<file path="config.mk">
export PLATFORM = asap7
export DESIGN_NAME = stream_mux_nb_rr_flat
export DESIGN_NICKNAME = d
export VERILOG_FILES = /design/src/rtl/stream_mux_nb_rr_if.sv /design/src/rtl/stream_mux_nb_rr.sv /design/src/flat_wrapper.sv
export SDC_FILE = /design/constraint.sdc
export NUM_CORES = 1
export LEC_CHECK = 0
export ABC_CLOCK_PERIOD_IN_PS = 780
export BUFFER_PORTS_ARGS = -buffer_cell BUFx2_ASAP7_75t_R
export CORE_ASPECT_RATIO = 0.6
export CORE_MARGIN = 2
export CORE_UTILIZATION = 55
export CORNER = TC
export CTS_BUF_LIST = BUFx8_ASAP7_75t_R
export CTS_CLUSTER_SIZE = 40
export DETAILED_ROUTE_END_ITERATION = 6
export PLACE_DENSITY = 0.88
export SKIP_CTS_REPAIR_TIMING = 1
export SLEW_MARGIN = 25
export SYNTH_ARGS = -nofsm -noshare
export SYNTH_HDL_FRONTEND = slang
export SYNTH_SLANG_ARGS = --single-unit
</file>
<file path="constraint.sdc">
# times in ps, capacitances in fF
create_clock -name clk -period 780 [get_ports clk]
set_input_delay 78 -clock clk [delete_from_list [all_inputs] [get_ports clk]]
set_output_delay 78 -clock clk [all_outputs]
set_load 1 [all_outputs]
</file>
<file path="src/rtl/stream_mux_nb_rr_if.sv">
// Handshake bundle between N producers, the streaming mux and one consumer.
// Handshake rule: a beat moves on a channel in a cycle where both its val
// and rdy are high at the rising clock edge; val never waits on rdy.
interface stream_mux_nb_rr_if #(
  parameter int NBITS   = 8,
  parameter int NINPUTS = 4
);
  localparam int SELW = (NINPUTS > 1) ? $clog2(NINPUTS) : 1;

  logic                     mode;
  logic [SELW-1:0]          sel;
  logic [NINPUTS-1:0]       in_val;
  logic [NINPUTS-1:0]       in_rdy;
  logic [NINPUTS*NBITS-1:0] in_msg;
  logic                     out_val;
  logic                     out_rdy;
  logic [NBITS-1:0]         out_msg;
  logic [SELW-1:0]          out_src;

  // Producer/consumer side: drives inputs and out_rdy.
  modport master (
    output mode, sel, in_val, in_msg, out_rdy,
    input  in_rdy, out_val, out_msg, out_src
  );

  // Mux side.
  modport slave (
    input  mode, sel, in_val, in_msg, out_rdy,
    output in_rdy, out_val, out_msg, out_src
  );
endinterface

</file>
<file path="src/rtl/stream_mux_nb_rr.sv">
// N-input streaming mux with explicit-select or round-robin arbitration and
// a one-entry output register that can drain and refill in the same cycle.
module stream_mux_nb_rr #(
  parameter int NBITS   = 8,
  parameter int NINPUTS = 4
) (
  input logic              clk,
  input logic              reset,
  stream_mux_nb_rr_if.slave bus
);
  localparam int SELW = (NINPUTS > 1) ? $clog2(NINPUTS) : 1;

  logic             full_q, full_d;
  logic [NBITS-1:0] buf_msg_q, buf_msg_d;
  logic [SELW-1:0]  buf_src_q, buf_src_d;
  logic [SELW-1:0]  last_q, last_d;

  logic             can_acc;
  logic [SELW-1:0]  grant;
  logic             gvld;
  logic [NBITS-1:0] grant_msg;
  logic             xfer_in;
  logic             xfer_out;

  // Register can take a new beat when empty or when it is draining this cycle.
  assign can_acc = !full_q || bus.out_rdy;

  // Grant selection: explicit sel, or first valid input after the last sender.
  always_comb begin
    grant = '0;
    gvld  = 1'b0;
    if (!bus.mode) begin
      if (int'(bus.sel) < NINPUTS) begin
        grant = bus.sel;
        gvld  = bus.in_val[bus.sel];
      end
    end else begin
      // Walk from farthest to nearest so the nearest valid input wins.
      for (int k = NINPUTS; k >= 1; k--) begin
        if (bus.in_val[(int'(last_q) + k) % NINPUTS]) begin
          grant = SELW'((int'(last_q) + k) % NINPUTS);
          gvld  = 1'b1;
        end
      end
    end
  end

  // Message of the granted input.
  always_comb begin
    grant_msg = bus.in_msg[int'(grant)*NBITS +: NBITS];
  end

  // One-hot ready to the granted input; held low while reset is asserted.
  always_comb begin
    bus.in_rdy = '0;
    if (reset && can_acc && gvld) begin
      bus.in_rdy[grant] = 1'b1;
    end
  end

  assign xfer_in  = gvld && can_acc;
  assign xfer_out = full_q && bus.out_rdy;

  // Next state of the output register and round-robin pointer.
  always_comb begin
    full_d    = full_q;
    buf_msg_d = buf_msg_q;
    buf_src_d = buf_src_q;
    last_d    = last_q;
    if (xfer_in) begin
      full_d    = 1'b1;
      buf_msg_d = grant_msg;
      buf_src_d = grant;
      last_d    = grant;
    end else if (xfer_out) begin
      full_d = 1'b0;
    end
  end

  // State registers; reset discards any buffered beat.
  always_ff @(posedge clk or negedge reset) begin
    if (!reset) begin
      full_q    <= 1'b0;
      buf_msg_q <= '0;
      buf_src_q <= '0;
      last_q    <= SELW'(NINPUTS - 1);
    end else begin
      full_q    <= full_d;
      buf_msg_q <= buf_msg_d;
      buf_src_q <= buf_src_d;
      last_q    <= last_d;
    end
  end

  assign bus.out_val = full_q;
  assign bus.out_msg = buf_msg_q;
  assign bus.out_src = buf_src_q;
endmodule
</file>
<file path="src/flat_wrapper.sv">
// flat-port wrapper written by rule: the top's interface ports become plain ports
module stream_mux_nb_rr_flat 
#(
  parameter int NBITS   = 8,
  parameter int NINPUTS = 4
)
  (clk, reset, bus_mode, bus_sel, bus_in_val, bus_in_msg, bus_out_rdy, bus_in_rdy, bus_out_val, bus_out_msg, bus_out_src);
  stream_mux_nb_rr_if #(.NBITS(NBITS), .NINPUTS(NINPUTS)) bus_i ();
  input logic clk;
  input logic reset;
  input wire logic [$bits(bus_i.mode)-1:0] bus_mode;
  input wire logic [$bits(bus_i.sel)-1:0] bus_sel;
  input wire logic [$bits(bus_i.in_val)-1:0] bus_in_val;
  input wire logic [$bits(bus_i.in_msg)-1:0] bus_in_msg;
  input wire logic [$bits(bus_i.out_rdy)-1:0] bus_out_rdy;
  output wire logic [$bits(bus_i.in_rdy)-1:0] bus_in_rdy;
  output wire logic [$bits(bus_i.out_val)-1:0] bus_out_val;
  output wire logic [$bits(bus_i.out_msg)-1:0] bus_out_msg;
  output wire logic [$bits(bus_i.out_src)-1:0] bus_out_src;
  assign bus_i.mode = bus_mode;
  assign bus_i.sel = bus_sel;
  assign bus_i.in_val = bus_in_val;
  assign bus_i.in_msg = bus_in_msg;
  assign bus_i.out_rdy = bus_out_rdy;
  assign bus_in_rdy = bus_i.in_rdy;
  assign bus_out_val = bus_i.out_val;
  assign bus_out_msg = bus_i.out_msg;
  assign bus_out_src = bus_i.out_src;
  stream_mux_nb_rr #(.NBITS(NBITS), .NINPUTS(NINPUTS)) u_core (.clk(clk), .reset(reset), .bus(bus_i));
endmodule
</file>
### Word-level counts from Yosys, hierarchy flattened

Cells that the tools add are included.

* add/subtract/negate cells: 4
* multiply operators: 0
* divide/modulo/power cells: 0
* magnitude comparators: 7
* equality and inequality tests: 0
* shift-type cells: 1
* muxes and demuxes: 29
* bitwise operators: 4
* reduce and logical (&&, ||, !) cells: 12

Operators with widths (count)
* $shiftx 32x6->8: 1
* $mux 1: 17
* $lt 3x4->1 const B: 4
* $bmux 1 s2: 5
* $mux 2: 5
* $reduce_or 2->1: 4
* $lt 2x3->1 const B: 2
* $logic_and 1x1->1: 5
* $add 2x1->2 const B: 2
* $add 2x2->2 const B: 2
* $and 1x1->1 const A: 4
* $mux 4: 1
* $demux 1 s2: 1
* $ge 2x1->1 const B: 1
* $reduce_bool 2->1: 1
* $logic_not 1->1: 1
* $logic_or 1x1->1: 1

* bits in registers: 13
* bits in latches: 0
* memory bits (writable): 0
* bits in read-only memories: 0
* input bits: 42
* output and inout bits: 15
* logic and storage cells: 61
* memories: 0

### Depth between registers and ports, before layout

Gate-level depths: netlist of run 1.

* depth in word-level cells: 16
* gate-level depth with buffers: 9
* depth with buffers taken out: 6

### Least setup slack after synthesis of run 1

OpenSTA, ideal clock, no wires.

* kind: in2out
* start point: in bus_in_val[1]
* end point: out bus_in_rdy[0]
* arrival: 263.4 ps
* required time: 702.0 ps
* slack: 438.6 ps
* stages on the path: 7
* cells stage by stage: BUFx3 > NAND2x1 > OA211x2 > OAI21x1 > NAND2x2 > AND2x2 > AND3x1

* word-level cells in the longest chain between the ends: 13
* elaborated cells on any way between the ends: 31
* those cells by class: order compare: 2; mux: 27; reduce/logical: 2

RTL lines
* start: declaration: RTL line flat_wrapper.sv:13 `input wire logic [$bits(bus_i.in_val)-1:0] bus_in_val;`
* $bmux 1 s2: RTL line stream_mux_nb_rr.sv:40 `if (bus.in_val[(int'(last_q) + k) % NINPUTS]) begin`
* $mux 1 (implied by the code) (2 in a row): RTL line stream_mux_nb_rr.sv:40
* $mux 2 (4 in a row): RTL line stream_mux_nb_rr.sv:40
* $mux 2: RTL line stream_mux_nb_rr.sv:32 `if (!bus.mode) begin`
* $lt 2x3->1 (implied by the code) / $ge 2x1->1 (equally long branches): RTL line stream_mux_nb_rr.sv:57 `bus.in_rdy[grant] = 1'b1;`
* $logic_and 1x1->1 (implied by the code): RTL line stream_mux_nb_rr.sv:57
* $mux 1 (implied by the code): RTL line stream_mux_nb_rr.sv:57
* $demux 1 s2: RTL line stream_mux_nb_rr.sv:57
* $mux 4 (*): RTL line stream_mux_nb_rr.sv:56 `if (reset && can_acc && gvld) begin`
* end: declaration: RTL line flat_wrapper.sv:16 `output wire logic [$bits(bus_i.in_rdy)-1:0] bus_in_rdy;`

Every way passes the cells marked *; elsewhere a longest branch is shown, timed or not. The select of a mux whose other input is x is not followed.

### Worst setup path after layout of run 1

* start point: reg u_core.last_q[0]
* end point: out bus_in_rdy[1]

* word-level cells in the longest chain between the ends: 14
* elaborated cells on any way between the ends: 33
* those cells by class: add/sub: 4; order compare: 2; mux: 25; reduce/logical: 2

RTL lines
* start: declaration: RTL line stream_mux_nb_rr.sv:16 `logic [SELW-1:0] last_q, last_d;`
* start signal: assignment: RTL line stream_mux_nb_rr.sv:86 `last_q <= SELW'(NINPUTS - 1);`
* start signal: assignment: RTL line stream_mux_nb_rr.sv:91 `last_q <= last_d;`
* $add 2x1->2: RTL line stream_mux_nb_rr.sv:40, stream_mux_nb_rr.sv:41
* $bmux 1 s2: RTL line stream_mux_nb_rr.sv:40
* $mux 1 (implied by the code) (2 in a row): RTL line stream_mux_nb_rr.sv:40
* $mux 2 (4 in a row): RTL line stream_mux_nb_rr.sv:40
* $mux 2: RTL line stream_mux_nb_rr.sv:32
* $lt 2x3->1 (implied by the code) / $ge 2x1->1 (equally long branches): RTL line stream_mux_nb_rr.sv:57
* $logic_and 1x1->1 (implied by the code): RTL line stream_mux_nb_rr.sv:57
* $mux 1 (implied by the code): RTL line stream_mux_nb_rr.sv:57
* $demux 1 s2: RTL line stream_mux_nb_rr.sv:57
* $mux 4 (*): RTL line stream_mux_nb_rr.sv:56

Marked as above.

==> flow_summary.yaml, run 1 <==
sta:
  period_needed_ps: 473
  fin_crit_sh_pct: 60.7
  rsz0062_at_grt: "false"
  hold_violations: 0
  relSlewSlack_pct: 59.5
  fin_setup_tns_ps: 0
  clock.fmax_mhz: 2110
  setup_viol: 0
  maxSlewViolCount: 0
  fin_skew_ps: 1.52
  tightest_slew_ps: 130
outcome:
  status: "completed"
cts:
  clk_latency_ps: 44
  clk_pin_slew_ps: 13
  root_buffer: "BUFx8"
  cts_tree: "built"
  cts.sinks: 13
  cts_buffers: 3
  ctsHtreeMaxLevel: 1
  clockBufferDepth: 2
worst_setup_path:
  path_class: "reg -> out"
  cp_slowest_cell: "DFFASRHQNx1"
  cp.arrival_ps: 395
  timing.rr.start: "u_core.last_q[0]"
  cp_top_family: "simple AND/OR/NAND/NOR gates"
  max_stage_delay_ps: 90
  required_ps: 702
  rr_worst_depth: 6
  cp_num_buf_inv: 1
  critPathCaptureType: "primary output"
  crit_path_max_fanout: 18
  path_cells: "OR2x2 -> OA21x2 -> AO221x1 -> NAND2x2 -> AND4x1 -> BUFx2"
  r2r_end: "u_core.bus.out_msg[1]"
  r2r_slack_ps: 403
  crit_path_start_kind: "register"
global_route:
  grt_use_total_pct: 5.97
  grt_pass1_wl_um: 730
  grt_start_max_net_pins: 19
  overflow: 0
  grt_pass1_vias: 1460
synthesis:
  synthAdderAreaFrac_pct: 0
  netlist_instances: 130
  synth_compound_gate_area_share_pct: 39.8
  syn_avg_cell_area_sq_um: 0.140
  synth_seq_cells: 13
  synth_xor_area_share_pct: 0
  synth.distinct_cells: 27
  synth_area_sq_um: 18.2
  ys_top_cells_by_area: "DFFASRHQNx1, AO211x2, AO31x2"
  synth-simple-area-share_pct: 22.8
  yosysWarnings: 1
  synth_comb_area_leader: "compound AO/OA/AOI/OAI gates"
  yosysTopAreaCell: "DFFASRHQNx1"
  async_flop_share_pct: 100
  synth_top_flop_cell: "DFFASRHQNx1"
  synthDominantCellAreaShare_pct: 27.0
  yosysSeqAreaShare_pct: 27.0
routing:
  dr.pass1.iters: 3
  dr.max_layer_used: "M5"
  wl_per_cell_um: 2.15
  drc: 0
  avgViaCountPerCell: 6.81
  wl_m3_um: 206
  first_iter_violations: 87
  wl_m4_um: 68
  wl_um: 479
  wl_m2_um: 160
  drt.antenna.violating_nets: 0
  via_count: 1519
die:
  die_y_um: 8.46
  fp.dieW_um: 11.4
  core_region_area_sq_um: 29.7
  io_pins: 57
  start_util_pct: 61.3
  placement_rows: 15
  dieArea_sq_um: 96.7
layout:
  syn_to_final_growth_pct: 27.4
  final_nets: 236
  antenna_cells: 0
  final_common_cell: "BUFx2"
  layout_common_cells: "BUFx2, INVx1, AND3x1, AND2x2"
  drive_gt1_share_pct: 51.8
pwr:
  leakage_nw: 15.3
  powerDensity_nw_per_um2: 4180
  ir_drop_uv: 872
  finalPower_mw: 0.0971
job:
  max-cap-violations: 0
placed_design:
  place_congestion: 0.541
  port_buffers: 56
  dp_hpwl_um: 408
min_path:
  worstHoldPathType: "in -> async"
==> routing by layer <==
| layer | up-vias | track usage, % |
|---|---|---|
| M7 | - | 0 |
| M4 | 39 | 3.48 |
| M5 | 0 | 3.25 |
| M6 | 0 | 0 |
| M2 | 757 | 11.2 |
| M1 | 584 | - |
| M3 | 139 | 11.5 |
==> Yosys cell counts (all sizes together) (2+ instances only) <==
library cell and instances:
AND2 14, AND4 2, INV 18, OAI21 4, NAND2 5, AND3 18
AO211 8, OA21 2, AO21 6, AO221 9, OR2 2, NOR2 2
AO31 8, AOI21 2, DFFASRHQN 13, OA211 2, BUF 9
==> kinds of logic (layout without fill, tap and decap cells) <==
logic type | after synthesis | count (layout)
flip-flops | 13 | 13
AO/OA/AOI/OAI | 44 | 44
AND/OR/NAND/NOR | 45 | 45
buffers and inverters | 27 | 78
other | 1 | 13
==> worst max path at each step <==
stage,startpoint,to,depth (start not counted)
6_report,u_core.last_q[0],bus_in_rdy[1],6
5_1_grt,u_core.last_q[0],bus_in_rdy[1],6
4_1_cts,u_core.last_q[0],bus_in_rdy[1],6
3_5_place_dp,bus_in_val[1],bus_in_rdy[1],7
3_3_place_gp,u_core.last_q[0],bus_in_rdy[1],6
2_1_floorplan,bus_in_val[1],bus_in_rdy[0],7
==> power by group <==
group	leakage (nW)	switching [mW]	internal (mW)
Sequential	2.32	0.00382	0.0251
Combinational	12.2	0.0229	0.0250
Clock	0.742	0.00705	0.0133
Total	15.3	0.0337	0.0633
==> worst register-to-register path: stages, from the launching register on <==
cell         delay [ps]
DFFASRHQNx1          90
OR2x2                38
OA21x2               23
AO221x1              72
NAND2x2              67
AO221x1              47
AO31x2               23
==> sequential cells by signal (all words and copies together), names as in the netlist <==
name and cells:
u_core.last_q 2, u_core.bus.out_val 1, u_core.bus.out_src 2, u_core.bus.out_msg 8
==> final cells by class <==
class | count | area [sq um]
multi-input combinational | 89 | 11.4
tap | 30 | 0.875
clock inverter | 1 | 0.0437
inverter | 18 | 0.787
sequential | 13 | 4.93
clock buffer | 3 | 0.525
fill | 159 | 6.52
timing repair buffer | 56 | 4.08
tie | 13 | 0.569
==> through the flow <==
step	instance area, sq um	worst slack [ps]	hold slack, ps	utilization, %	cells
finish	23.2	307	42.2	78.1	223
global route	23.2	295	42.7	78.1	223
CTS	23.2	308	41.7	78.1	223
detailed placement	22.7	356	59.8	76.2	219
global placement	22.7	363	57.0	76.2	219
floorplan	18.7	439	51.3	-	142
Power figures use the tool's default switching activity.
==> run 2, diff against run 1 <==
- ABC_AREA: default -> 1
- ABC_CLOCK_PERIOD_IN_PS: 780 -> 425
- CORE_UTILIZATION: 55 -> 48
- PLACE_DENSITY: 0.88 -> 0.8
- clock period: 780 -> 425 ps (I/O delays scaled with it)
==> run 2 against run 1 <==
Effect of this change:
- final area increased by 18%
- total power grew to 4.3 times the previous value
- clock power up 83%
- sequential cell count unchanged
- sequential power grew to 2.6 times the previous value
- synthesized area is 16% higher
- via count rose by 19%
- wire length up 10%
- clock-buffer cell count stayed put
==> flow_summary.yaml, run 2 <==
pwr:
  powerDensity_nw_per_um2: 15300
  ir_drop_uv: 5250
  p_int_mw: 0.206
  switching_share_pct: 51.0
  power_switching_mw: 0.214
  sequentialPowerShare_pct: 17.6
  combPwrFrac_pct: 73.6
  leakage_nw: 18.6
  clkPwrFrac_pct: 8.8
cts:
  clockBufferDepth: 2
  root_buffer: "BUFx8"
  clk_pin_slew_ps: 13
  cts_buffers: 3
  clk_latency_ps: 43
  ctsHtreeMaxLevel: 1
  cts.sinks: 13
  cts_tree: "built"
routing:
  dr.pass1.iters: 3
  wl_m2_um: 214
  wl_per_cell_um: 1.77
  avgViaCountPerCell: 6.03
  wl_m4_um: 69
  wl_m3_um: 208
  drt.antenna.violating_nets: 0
  wl_um: 528
  dr.max_layer_used: "M5"
  first_iter_violations: 30
  via_count: 1802
  drc: 0
worst_setup_path:
  rr_worst_depth: 12
  r2r_end: "u_core.bus.out_msg[7]"
  cp.arrival_ps: 373
  r2r_slack_ps: 39
  path_class: "reg -> out"
  crit_path_max_fanout: 10
  crit_path_start_kind: "register"
  critPathCaptureType: "primary output"
  timing.rr.start: "u_core.last_q[0]"
  required_ps: 383
die:
  fp.dieW_um: 12.6
  core_region_area_sq_um: 41.2
  start_util_pct: 51.5
  placement_rows: 18
  dieArea_sq_um: 115
  die_y_um: 9.15
  io_pins: 57
synthesis:
  netlist_instances: 191
  synth.distinct_cells: 22
  async_flop_share_pct: 100
  synth_seq_cells: 13
  yosysWarnings: 1
  synth_area_sq_um: 21.2
  synth_top_flop_cell: "DFFASRHQNx1"
  synthDominantCellAreaShare_pct: 23.2
  syn_avg_cell_area_sq_um: 0.111
  yosysTopAreaCell: "DFFASRHQNx1"
  synth.top_cells.by_count: "NAND2x1, NOR2x1, AOI21x1"
  yosysMostFrequentCell: "NAND2x1"
  yosysSeqAreaShare_pct: 23.2
  ys_top_cells_by_area: "DFFASRHQNx1, AOI21x1, NAND2x1"
global_route:
  grt_pass1_wl_um: 851
  grt_pass1_vias: 1707
  grt_use_total_pct: 5.54
  grt_start_max_net_pins: 18
  overflow: 0
job:
  max-cap-violations: 0
placed_design:
  place_congestion: 0.545
  dp.cells: 295
  placed_cell_area_sq_um: 26.9
  dp_hpwl_um: 471
  port_buffers: 56
sta:
  clock.fmax_mhz: 2400
  fin_skew_ps: 1.67
  fin_crit_sh_pct: 97.9
  fin_setup_tns_ps: 0
  maxSlewViolCount: 0
  period_needed_ps: 416
  tightest_slew_ps: 75.2
  hold_violations: 0
  rsz0062_at_grt: "false"
  setup_viol: 0
  relSlewSlack_pct: 76.5
  hold_slack_ps: 6.72
layout:
  layout_common_cells: "BUFx2, NAND2x1, NOR2x1, AOI21x1, INVx1"
  largest_register_ffs: 8
  register_area_sq_um: 4.93
  postLayoutCoreUtil_pct: 66.7
  final_common_cell: "BUFx2"
  drive_gt1_share_pct: 31.2
  final_nets: 306
  syn_to_final_growth_pct: 29.6
  fillCellCount: 238
  stdcell_count: 299
  antenna_cells: 0
  fin_area_sq_um: 27.5
  multi_input_area_sq_um: 14.3
min_path:
  worstHoldPathType: "in -> async"
outcome:
  status: "completed"
run 2: worst max path at each step:
stage | startpoint | endpoint | depth (start not counted)
6_report | u_core.last_q[0] | bus_in_rdy[1] | 9
5_1_grt | u_core.last_q[0] | bus_in_rdy[1] | 9
3_5_place_dp | u_core.last_q[0] | u_core.bus.out_msg[7] | 12
3_3_place_gp | u_core.last_q[0] | u_core.bus.out_msg[6] | 12
4_1_cts | u_core.last_q[0] | bus_in_rdy[3] | 9
2_1_floorplan | u_core.last_q[0] | bus_in_rdy[1] | 10
run 2: power groups by stage:
stage	sequential, mW	clock, mW	combinational (mW)
after floorplan	0.0701	0	0.258
after global placement	0.0742	0	0.307
after detailed placement	0.0745	0	0.309
after CTS	0.0737	0.0378	0.309
after global routing	0.0746	0.0385	0.326
final	0.0739	0.0371	0.310
run 2: kinds of logic after synthesis:
group,synth area share (%)
xor gates and xnor gates,0.756
and+or+nand+nor,36.4
AOI/OAI and AO/OA,30.2
buffers and inverters,9.21
DFF,23.2
other,0.206
run 2: layout make-up:
| class | instances | area share [%] |
|---|---|---|
| multi-input cells | 143 | 52.0 |
| well taps | 36 | 3.82 |
| flip-flops and latches | 13 | 17.9 |
| repair buffers | 64 | 17.8 |
| clock buffers | 3 | 1.91 |
| clock inverters | 1 | 0.159 |
| tie cells | 13 | 2.07 |
| inverters | 26 | 4.30 |
run 2: per-layer routing:
metal,global-route usage (%),vias up
M7,0,-
M6,0,0
M5,2.41,0
M4,2.33,34
M3,8.79,114
M2,13.7,915
M1,-,739
run 2: worst max-delay path, stage by stage (launching register included):
cell         delay [ps]
DFFASRHQNx1          88
BUFx3                39
AND2x2               25
OA21x2               28
NOR2x1               10
OA211x2              28
OAI21x1              16
INVx2                34
AND4x1               39
BUFx2                21
run 2: per-stage QoR:
stage,total power [mW],setup slack [ps]
floorplan,0.328,51.7
global placement,0.382,43.6
detailed placement,0.383,36.4
CTS,0.421,3.65
global route,0.439,1.57
finish,0.421,9.01
==> run 3, diff against run 2 <==
- GPL_TIMING_DRIVEN: default -> 0
==> run 3 against run 2 <==
Effect of this change:
- sequential power fell by 6.5%
- clock skew decreased by 1.0 ps
- register-to-register slack improved by 13 ps
- setup slack lost 0.82 ps
- critical path depth grew 2
- global-route usage shrank 0.14 points
- clock-buffer cell count unchanged
- maximum frequency down 0.20%
- wire length grew 2.1%
- hold slack got worse by 0.88 ps
- first-iteration DRC count up 110%
==> flow_summary.yaml, run 3 (same netlist as run 2, synthesis figures left out) <==
global_route:
  grt_start_max_net_pins: 18
  grt_use_m4_pct: 2.81
  grt_pass1_vias: 1695
  grt_pass1_wl_um: 823
  grt_use_m2_pct: 12.5
  grt_use_total_pct: 5.40
  m3_usage_pct: 8.66
  top_usage_layer: "M2"
  overflow: 0
job:
  max-cap-violations: 0
worst_setup_path:
  r2r_end: "u_core.bus.out_msg[7]"
  endpoint: "bus_in_rdy[1]"
  crit_top_cell: "OAI21x1"
  cp_slowest_cell: "DFFASRHQNx1"
  cp.depth: 11
  cp_top_family: "buffers and inverters"
  cp_num_buf_inv: 5
  critPathCaptureType: "primary output"
  crit_path_max_fanout: 9
  path_cells: "BUFx3 -> XOR2x2 -> INVx3 -> OAI21x1 -> AND2x4 -> OA21x2 -> INVx1 -> OAI21x1 -> BUFx6f -> AND4x1 -> BUFx2"
  max_stage_delay_ps: 69
  crit_start: "u_core.last_q[0]"
  crit_path_start_kind: "register"
  cp.arrival_ps: 374
  timing.rr.start: "u_core.last_q[0]"
  path_class: "reg -> out"
  rr_worst_depth: 14
  required_ps: 383
  r2r_slack_ps: 53
sta:
  tightest_slew_ps: 70.2
  clock.fmax_mhz: 2400
  rsz0062_at_grt: "true"
  layout_setup_ws_ps: 8.19
  maxSlewViolCount: 0
  hold_violations: 0
  setup_viol: 0
  period_needed_ps: 417
  fin_skew_ps: 0.641
  relSlewSlack_pct: 78.1
  fin_crit_sh_pct: 98.1
  fin_setup_tns_ps: 0
routing:
  drc: 0
  avgViaCountPerCell: 5.89
  wl_m3_um: 215
  drt.antenna.violating_nets: 0
  wl_per_cell_um: 1.71
  dr.pass1.iters: 3
  wl_m4_um: 63
  wl_um: 539
  wl_m2_um: 215
  first_iter_violations: 64
  via_count: 1854
layout:
  register_area_sq_um: 4.93
  multi_input_area_sq_um: 14.3
  final_nets: 322
  fillCellCount: 252
  layout_common_cells: "BUFx2, NAND2x1, NOR2x1, AOI21x1, INVx1"
  final_common_cell: "BUFx2"
  antenna_cells: 0
  syn_to_final_growth_pct: 36.6
  drive_gt1_share_pct: 35.1
  largest_register_ffs: 8
die:
  core_region_area_sq_um: 41.2
  io_pins: 57
  start_util_pct: 51.5
  fp.dieW_um: 12.6
  placement_rows: 18
  die_y_um: 9.15
  dieArea_sq_um: 115
pwr:
  leakage_nw: 20.4
  powerDensity_nw_per_um2: 15900
  ir_drop_uv: 5020
cts:
  cts_tree: "built"
  cts_buffers: 3
  cts.sinks: 13
  ctsHtreeMaxLevel: 1
  clk_latency_ps: 42
  root_buffer: "BUFx8"
  clk_pin_slew_ps: 13
  clockBufferDepth: 2
placed_design:
  place_congestion: 0.536
  dp_hpwl_um: 456
  port_buffers: 56
  pre_cts_ws_ps: 8.84
outcome:
  status: "completed"
min_path:
  worstHoldPathType: "in -> async"
-- run 3: layout make-up --
type / instances / area share, %
clock buffers: 3 / 1.81
tie cells: 13 / 1.96
well taps: 36 / 3.62
repair buffers: 73 / 19.2
clock inverters: 1 / 0.151
flip-flops and latches: 13 / 17.0
inverters: 26 / 4.08
multi-input cells: 143 / 49.3
plain buffers: 7 / 2.82
-- run 3: metrics by stage --
step	cell area [sq um]	utilization [%]	std cells	hold slack (ps)	total power, mW
after floorplan	21.7	-	203	15.8	0.328
after global placement	26.9	65.2	295	52.0	0.380
after detailed placement	26.9	65.2	295	52.4	0.383
after global routing	29.0	70.3	315	7.17	0.483
final	29.0	70.3	315	5.85	0.462
after CTS	27.4	66.6	299	6.51	0.419
-- run 3: worst reg2reg max path, stage by stage (launching register included) --
cell and delay, ps:
DFFASRHQNx1 69, BUFx3 31, XOR2x2 47, INVx3 13, OAI21x1 12, AND2x4 25
OA21x2 24, INVx1 10, OAI21x1 21, BUFx3 28, BUFx3 20, NAND2x1 9
AOI21x1 15, NOR2x1 17, AOI21x1 13
-- run 3: per-layer routing --
layer  vias up  share of wire, %
M7           -                 0
M6           0                 0
M5           2               8.3
M4          46                12
M3         108                40
M2         927                40
M1         771                 -
-- run 3: worst min-delay path by stage --
stage / startpoint / to / cells past startpoint
floorplan: reset / u_core.last_q[0] / 0
global placement: reset / u_core.bus.out_msg[1] / 1
detailed placement: reset / u_core.bus.out_msg[0] / 1
CTS: reset / u_core.bus.out_msg[4] / 1
global route: reset / u_core.bus.out_msg[0] / 1
finish: reset / u_core.bus.out_msg[0] / 1
-- run 3: where the power goes --
| group | switching [mW] | internal [mW] |
|---|---|---|
| clock network | 0.0123 | 0.0243 |
| logic | 0.204 | 0.153 |
| registers | 0.00672 | 0.0624 |
| total | 0.223 | 0.239 |
